<file path="config.mk">
export PLATFORM = asap7
export DESIGN_NAME = token_controller
export DESIGN_NICKNAME = d
export VERILOG_FILES = /design/src/rtl/core_pkg.sv /design/src/rtl/axon_prio_enc.sv /design/src/rtl/token_controller.sv
export SDC_FILE = /design/constraint.sdc
export NUM_CORES = 1
export LEC_CHECK = 0
export BUFFER_PORTS_ARGS = -buffer_cell BUFx2_ASAP7_75t_R
export CORE_MARGIN = 2
export CORE_UTILIZATION = 30
export CORNER = TC
export DETAILED_ROUTE_END_ITERATION = 8
export PLACE_DENSITY = 0.56
export SYNTH_ARGS = -nofsm -noshare
export SYNTH_HDL_FRONTEND = slang
export SYNTH_SLANG_ARGS = --single-unit
</file>
<file path="constraint.sdc">
# times in ps, capacitances in fF
create_clock -name clk -period 2440 [get_ports clk]
set_clock_uncertainty 10 [all_clocks]
set_input_delay 244 -clock clk [delete_from_list [all_inputs] [get_ports clk]]
set_output_delay 244 -clock clk [all_outputs]
set_load 3 [all_outputs]
</file>
<file path="src/rtl/core_pkg.sv">
// Shared constants and state encoding for the scheduler / token controller pair.
package core_pkg;

  localparam int unsigned NUM_AXONS = 256;
  localparam int unsigned AXON_W    = 8;
  localparam int unsigned TICK_W    = 4;

  typedef enum logic [2:0] {
    TC_IDLE  = 3'd0,
    TC_REQ   = 3'd1,
    TC_WAIT  = 3'd2,
    TC_LATCH = 3'd3,
    TC_SCAN  = 3'd4,
    TC_CLEAR = 3'd5,
    TC_DONE  = 3'd6
  } tc_state_t;

endpackage

</file>
<file path="src/rtl/axon_prio_enc.sv">
// Lowest-set-bit encoder over the axon spike vector.
module axon_prio_enc #(
  parameter int unsigned NUM_AXONS = 256,
  parameter int unsigned AXON_W    = 8
) (
  input  logic [NUM_AXONS-1:0] vec,
  output logic [AXON_W-1:0]    idx,
  output logic                 any
);

  // Scan from the top down so the lowest set bit is the last one written.
  always_comb begin
    idx = '0;
    for (int i = int'(NUM_AXONS) - 1; i >= 0; i--) begin
      if (vec[i]) idx = AXON_W'(i);
    end
  end

  assign any = |vec;

endmodule

</file>
<file path="src/rtl/token_controller.sv">
// Tick-driven reader: fetches the scheduler's spike vector for a tick, streams
// the set axon IDs over valid/ready, then asks the scheduler to clear/advance.
module token_controller #(
  parameter int unsigned NUM_AXONS = core_pkg::NUM_AXONS,
  parameter int unsigned AXON_W    = core_pkg::AXON_W,
  parameter int unsigned TICK_W    = core_pkg::TICK_W
) (
  input  logic                 clk,
  input  logic                 rst,
  input  logic                 tick,
  output logic                 read_request,
  input  logic [NUM_AXONS-1:0] current_tick_spikes,
  input  logic [TICK_W-1:0]    current_tick,
  output logic                 clear_request,
  input  logic                 error,
  output logic                 error_ack,
  output logic                 axon_valid,
  output logic [AXON_W-1:0]    axon_id,
  output logic [TICK_W-1:0]    axon_tick,
  input  logic                 axon_ready,
  output logic                 busy,
  output logic                 tick_done,
  output logic                 tick_overrun
);

  import core_pkg::*;

  tc_state_t              state;
  logic [NUM_AXONS-1:0]   spike_buf;
  logic [NUM_AXONS-1:0]   buf_next;
  logic [TICK_W-1:0]      tick_reg;
  logic                   pending;
  logic [AXON_W-1:0]      enc_idx;
  logic                   enc_any;

  // Encoder looks at the buffer as it will be next cycle, so axon_valid/axon_id
  // can be registered and still present the next ID right after a handshake.
  axon_prio_enc #(
    .NUM_AXONS (NUM_AXONS),
    .AXON_W    (AXON_W)
  ) u_enc (
    .vec (buf_next),
    .idx (enc_idx),
    .any (enc_any)
  );

  // Next value of the spike buffer: load on LATCH, drop the accepted bit in SCAN.
  always_comb begin
    buf_next = spike_buf;
    if (state == TC_LATCH) begin
      buf_next = current_tick_spikes;
    end else if (state == TC_SCAN && axon_valid && axon_ready) begin
      buf_next[axon_id] = 1'b0;
    end
  end

  assign axon_tick = tick_reg;

  // Tick sequencer with registered outputs, tick queueing and error acknowledge.
  always_ff @(posedge clk) begin
    if (rst) begin
      state         <= TC_IDLE;
      spike_buf     <= '0;
      tick_reg      <= '0;
      pending       <= 1'b0;
      tick_overrun  <= 1'b0;
      read_request  <= 1'b0;
      clear_request <= 1'b0;
      tick_done     <= 1'b0;
      error_ack     <= 1'b0;
      axon_valid    <= 1'b0;
      axon_id       <= '0;
      busy          <= 1'b0;
    end else begin
      read_request  <= 1'b0;
      clear_request <= 1'b0;
      tick_done     <= 1'b0;
      error_ack     <= error;
      spike_buf     <= buf_next;

      // One tick may queue while busy; a second one is dropped and flagged.
      if (state != TC_IDLE && tick) begin
        if (pending) tick_overrun <= 1'b1;
        else         pending      <= 1'b1;
      end

      case (state)
        TC_IDLE: begin
          if (tick || pending) begin
            state        <= TC_REQ;
            read_request <= 1'b1;
            busy         <= 1'b1;
            pending      <= tick && pending;
          end
        end
        TC_REQ:   state <= TC_WAIT;
        TC_WAIT:  state <= TC_LATCH;
        TC_LATCH: begin
          state      <= TC_SCAN;
          tick_reg   <= current_tick;
          axon_valid <= enc_any;
          axon_id    <= enc_idx;
        end
        TC_SCAN: begin
          if (spike_buf == '0) begin
            state         <= TC_CLEAR;
            clear_request <= 1'b1;
          end else begin
            axon_valid <= enc_any;
            axon_id    <= enc_idx;
          end
        end
        TC_CLEAR: begin
          state     <= TC_DONE;
          tick_done <= 1'b1;
        end
        TC_DONE: begin
          state <= TC_IDLE;
          busy  <= 1'b0;
        end
        default: begin
          state <= TC_IDLE;
          busy  <= 1'b0;
        end
      endcase
    end
  end

endmodule
</file>
==> results.md, run 1 <==
* GRT Residual Overflow at 0
* Cell variety after synth at 38
* Area occupied by multi-input gates at 162 µm²
* Post-cts repair resize count at 0
* Max_slew headroom at -23.5%
* Starting Density at 30.5%
* Setup ws final at 645 ps
* Status: finished with violations
* Post-Syn Nets at 2583
* Die ar. at 1120 µm²
* Drt via density at 7.95
* Mean Syn Cell Area at 0.113 µm²
* Critical path class: flop to flop
* 1st-iter DRT viols at 546
* CTS Hold Bufs at 0
* Family with the most delay on the worst path: compound AO/OA/AOI/OAI gates
* CP endpoint kind: flop
* H-tree depth at 1
* Setup TNS at 0 ps
* Primary FF master, synth: DFFHQNx1
* First-pass GRT wire length at 12200 µm
* Clock buffer depth at 3
* Final setup vio count at 0
* HPWL after DPL at 6470 µm
* TritonRoute pass-1 iters at 4
* R2r setup slk at 645 ps
* Largest net degree at the start of global routing at 153
* Core Region at 860 µm²
* Fin crit share at 73.6%
* CTS Buf Count at 19
* Async SR Flop Fraction at 0%
* Register area share after synthesis at 31.1%
* Clock latency on the worst-skew pair at 96 ps
* Max incr delay on CP at 115 ps
* Worst Reg-to-Reg Cells at 49
* Clock share of power at 27.1%
* Hold Crit Class: flop to flop
* Clock transition at path regs at 16 ps
* #FFs+latches synth at 279
* Post-Place Worst Slack at 599 ps
* ANT cells at 0
* Yosys warns at 1
* Synth-to-Final Area Change at 11.5%
* Die width at 33.5 µm
* Arr. time, crit path at 1865 ps
* Critical Path Stages at 49
* RSZ-0062 raised after global routing: no
* Logic pwr share at 38.1%
* Tot Pwr at 0.424 mW
* FF-to-FF Start: state[0]
* Critical Path Slowest Stage Cell: BUFx3
* Worst setup path startpoint: state[0]
* Failing checks: max-slew violations
* Post-CTS setup buffers at 0
* Nets at 2782
* Share of layout cells above drive strength 1 at 29.9%
* NetSw at 0.130 mW
* CP Buf/Inv Count at 4
* IO Port Bufs at 283
* Clock root buffer: BUFx8
* Synthesized cell area at 262 µm²
* Routed length per instance at 3.11 µm
* Final Max Slew Viols at 85
* Total wire length at 8710 µm
* Slew @ Worst Pin at 395 ps
* GRT Overall Usage at 8.83%
* Cell Int Power at 0.293 mW
* Fmax at 557 MHz
* GPL Wtd Cong at 0.590
* Sequential share of power at 34.7%
* Die Height at 33.5 µm
* Maximum net fanout on the critical path at 152
* Smallest hold slack at 45.2 ps
* CP startpoint kind: flop
* # fillers at 4332
* Number of placed I/O pins at 284
* CTS tree: done
* Cell count after synthesis at 2318
* Max-cap violations at 0
* Worst r2r dst: axon_id[1]
* Vias in the first global route at 19700
* Switching share of power at 30.8%
* Most used cell, CP: OA211x2
* Tmin final at 1795 ps
* Via count at 22200
* # DRC at 0
* Maximum vdd drop at 689 µV
* Pwr per Cell Area at 1450 nW/µm²
* Num Clock Sinks at 279
* Final core utilization at 33.9%
* WP data required at 2509 ps
* Antenna viol nets, final at 0
* CP endpoint: axon_id[1]
* Row count at 108
* Final Hold Viols at 0
* Storage element area at 81.4 µm²
* Cells on Worst Hold Path at 1
* Cell leakage power at 298 nW
[Yosys cell counts, types with 16 or more instances]
master	n	area share [%]
OR3x1	16	0.53
OA21x2	214	8.3
AND3x1	120	4.0
NAND2x1	262	8.8
NOR2x1	338	11
AND2x2	109	3.6
OAI21x1	45	2.0
OA211x2	62	2.8
BUFx2	116	3.2
AO21x1	378	13
AND5x1	39	1.7
AND4x1	82	3.2
INVx1	176	2.9
DFFHQNx1	279	31
[cell type report]
class | instances | area share (%)
multi-input cells | 1724 | 55.5
clock buffers | 27 | 2.43
well taps | 271 | 2.71
flip-flops and latches | 279 | 27.9
inverters | 184 | 2.81
repair buffers | 309 | 8.40
clock inverters | 5 | 0.255
[state kept, by name, indices dropped and copies added (netlist names), 3 cells and up]
signal	cells
state	3
spike_buf	256
axon_id	8
axon_tick	4
[cells by family after synthesis]
group           Yosys count  share of synthesized area (%)
flops                   279                           31.1
fa+ha+maj                 1                         0.0501
compound gates          728                           27.4
buf+inv                 315                           7.02
simple gates            995                           34.5
[metal layers]
metal	routed length (µm)	global-route usage [%]	part of all wire, %
M7	0	0	0
M5	388	2.35	4.5
M4	1100	3.08	13
M6	0	0	0
M2	3420	21.2	39
M3	3800	16.5	44
[power by group through the flow]
stage | logic [mW] | clock network [mW] | registers [mW]
2_1_floorplan | 0.133 | 0 | 0.151
3_3_place_gp | 0.161 | 0 | 0.152
3_5_place_dp | 0.160 | 0 | 0.152
4_1_cts | 0.161 | 0.116 | 0.147
5_1_grt | 0.169 | 0.120 | 0.147
6_report | 0.162 | 0.115 | 0.147
[layout by cell type (no fill, tap or decap), types with 18 or more instances in the layout]
cell type and count:
OA21x2 214, AND5x1 39, OAI21x1 45, BUFx2 282, AO21x1 378, DFFHQNx1 279, BUFx3 18, AND4x1 82
INVx1 176, NOR2x1 338, OA211x2 62, NAND2x1 262, AND2x2 109, AND3x1 120
[through the flow]
stage	cell area (µm²)	cells
final	292	2799
after global routing	292	2799
after CTS	291	2796
after detailed placement	283	2764
after global placement	283	2764
after floorplan	262	2318
[how the worst min path moves through the flow]
| stage | startpoint | to | slack, ps |
|---|---|---|---|
| finish | tick_overrun | tick_overrun | 45 |
| global route | tick_overrun | tick_overrun | 49 |
| CTS | tick_overrun | tick_overrun | 46 |
| detailed placement | tick_overrun | tick_overrun | 46 |
| global placement | tick_overrun | tick_overrun | 45 |
| floorplan | tick_overrun | tick_overrun | 42 |
Note: power is estimated with default switching activity, not from simulation.
==> run 2: changes to the inputs <==
Clock period 2440 ps to 1810 ps, I/O delays scaled along.
==> results.md, run 2 (synthesis gave the netlist of run 1 again) <==
* Pwr per Cell Area at 2000 nW/µm² (+38%)
* R2r setup slk at 98 ps (-547 ps)
* NetSw at 0.176 mW (+35%)
* Tmin final at 1712 ps (-83.1 ps)
* Status: complete, no violations
* Via count at 22300 (+0.12%)
* Cell leakage power at 302 nW (+1.2%)
* Hold Crit Class: flop to flop
* Maximum vdd drop at 715 µV (+3.8%)
* Fmax at 584 MHz (+4.9%)
* CP startpoint kind: flop
* Most used cell, CP: OA211x2
* CTS tree: done
* # fillers at 4273 (-1.4%)
* Clock root buffer: BUFx8
* CTS Hold Bufs at 0 (unchanged)
* Drt via density at 7.94 (about the same)
* Switching share of power at 30.0% (-0.72 points)
* Worst Reg-to-Reg Cells at 51 (+4.1%)
* TritonRoute pass-1 iters at 5 (+1)
* Max layer used: M6
* Die width at 33.5 µm (unchanged)
* WL M2 at 3390 µm (-0.79%)
* Num Clock Sinks at 279 (unchanged)
* Antenna viol nets, final at 0 (unchanged)
* Final setup vio count at 0 (unchanged)
* GRT Residual Overflow at 0 (unchanged)
* Post-cts repair resize count at 0 (unchanged)
* 1st-iter DRT viols at 511 (-6.4%)
* Arr. time, crit path at 1779 ps (-86 ps)
* HPWL after DPL at 6490 µm (+0.33%)
* Vias in the first global route at 19700 (+0.15%)
* GPL Wtd Cong at 0.583 (-1.2%)
* GRT Overall Usage at 8.94% (+0.12 points)
* Die Height at 33.5 µm (unchanged)
* Largest net degree at the start of global routing at 150 (-2.0%)
* Clock share of power at 29.1% (+2.0 points)
* Final Hold Viols at 0 (unchanged)
* Clock transition at path regs at 15 ps (about the same)
* CP endpoint: axon_id[1]
* Setup TNS at 0 ps (unchanged)
* CTS Buf Count at 19 (unchanged)
* ANT cells at 0 (unchanged)
* Synth-to-Final Area Change at 12.0%
* M3 Wirelength at 3860 µm (+1.3%)
* Clock buffer depth at 3 (unchanged)
* Number of flip-flops in the largest register at 256 (unchanged)
* IO Port Bufs at 283 (unchanged)
* Placed cell count at 2768 (+0.14%)
* Sequential share of power at 33.8% (-0.9 points)
* Slew @ Worst Pin at 194 ps (-201 ps)
* FF-to-FF Start: state[0]
* Area after DPL at 283 µm² (+0.17%)
* Max-cap violations at 0 (unchanged)
* Worst r2r dst: axon_id[1]
* Core Region at 860 µm² (unchanged)
* Most frequent cells in the layout: 378 x AO21x1, 338 x NOR2x1, 282 x BUFx2
* Finished Layout Cells at 2805 (+0.21%)
* Cells on Worst Hold Path at 1 (unchanged)
* Share of layout cells above drive strength 1 at 30.1% (+0.17 points)
* Max_slew headroom at 39.3% (+63 points)
* Critical Path Slowest Stage Cell: BUFx3
* Worst setup path startpoint: state[0]
* Logic pwr share at 37.1% (-1.0 points)
* Total wire length at 8780 µm (+0.80%)
* Routed length per instance at 3.13 µm (+0.59%)
* Clock latency on the worst-skew pair at 94 ps (-2 ps)
* Routed wl M4 at 1150 µm (+5.0%)
* Die ar. at 1120 µm² (unchanged)
* First-pass GRT wire length at 12400 µm (+1.0%)
* Fin crit share at 94.6% (+21 points)
* RSZ-0062 raised after global routing: no
* Nets at 2786 (+0.14%)
* WP data required at 1876 ps (-633 ps)
* Maximum net fanout on the critical path at 48 (-68%)
* H-tree depth at 1 (unchanged)
* Post-CTS setup buffers at 0 (unchanged)
* Cell Int Power at 0.410 mW (+40%)
* Smallest hold slack at 44.5 ps (-0.729 ps)
* Biggest register: spike_buf
* Starting Density at 30.5% (unchanged)
* Max incr delay on CP at 95 ps (-20 ps)
* Critical path class: flop to flop
* Commonest non-fill, non-tap cell in the layout: AO21x1
* # DRC at 0 (unchanged)
* Final Max Slew Viols at 0 (-100%)
* CP endpoint kind: flop
* Final std cell area, no fill at 293 µm² (+0.47%)
* Row count at 108 (unchanged)
* Number of placed I/O pins at 284 (unchanged)
==> run 2: cell types whose count changed in the layout (fill, tap and decap cells not counted) <==
| cell | delta |
|---|---|
| BUFx24 | +2 |
| BUFx4f | -2 |
| BUFx6f | +2 |
| CKINVDCx8 | -1 |
| BUFx3 | +2 |
| INVx3 | +1 |
| INVx5 | -1 |
| BUFx10 | +3 |
==> run 2: area by class of cell <==
class	instances	area, µm²	share of cell area [%]
clock buffers	30	8.34	2.84
clock inverters	4	0.394	0.134
inverters	184	8.21	2.80
multi-input cells	1724	162	55.3
flip-flops and latches	279	81.4	27.7
well taps	271	7.90	2.69
repair buffers	313	25.0	8.52
==> run 2: how the worst min path moves through the flow <==
| stage | from | end | slack, ps |
|---|---|---|---|
| floorplan | tick_overrun | tick_overrun | 42 |
| global placement | tick_overrun | tick_overrun | 45 |
| detailed placement | tick_overrun | tick_overrun | 46 |
| CTS | tick_overrun | tick_overrun | 46 |
| global route | tick_overrun | tick_overrun | 47 |
| finish | tick_overrun | tick_overrun | 44 |
==> run 2: per-stage QoR <==
step | power, mW | setup slack, ps | utilization (%)
floorplan | 0.383 | 149 | -
global placement | 0.421 | 35.5 | 32.9
detailed placement | 0.420 | 37.1 | 32.9
CTS | 0.588 | 108 | 34.0
global route | 0.603 | 57.9 | 34.1
finish | 0.587 | 97.9 | 34.1
==> run 2: power by group through the flow <==
stage | clock network (mW) | logic, mW | registers (mW)
2_1_floorplan | 0 | 0.180 | 0.203
3_3_place_gp | 0 | 0.216 | 0.204
3_5_place_dp | 0 | 0.216 | 0.204
4_1_cts | 0.172 | 0.217 | 0.199
5_1_grt | 0.178 | 0.228 | 0.198
6_report | 0.171 | 0.218 | 0.198
==> run 2: worst max-delay path: cells and delay by family (launching register included) <==
kind / cells / cell delay (ps)
AO/OA/AOI/OAI: 45 / 1305
buffers and inverters: 3 / 173
flip-flops: 1 / 77
AND/OR/NAND/NOR: 3 / 106
==> run 2: layer usage <==
metal	GRT usage [%]	up-vias
M7	0	-
M6	0	0
M1	-	8317
M5	2.29	10
M3	16.6	1481
M4	3.37	244
M2	21.5	12200
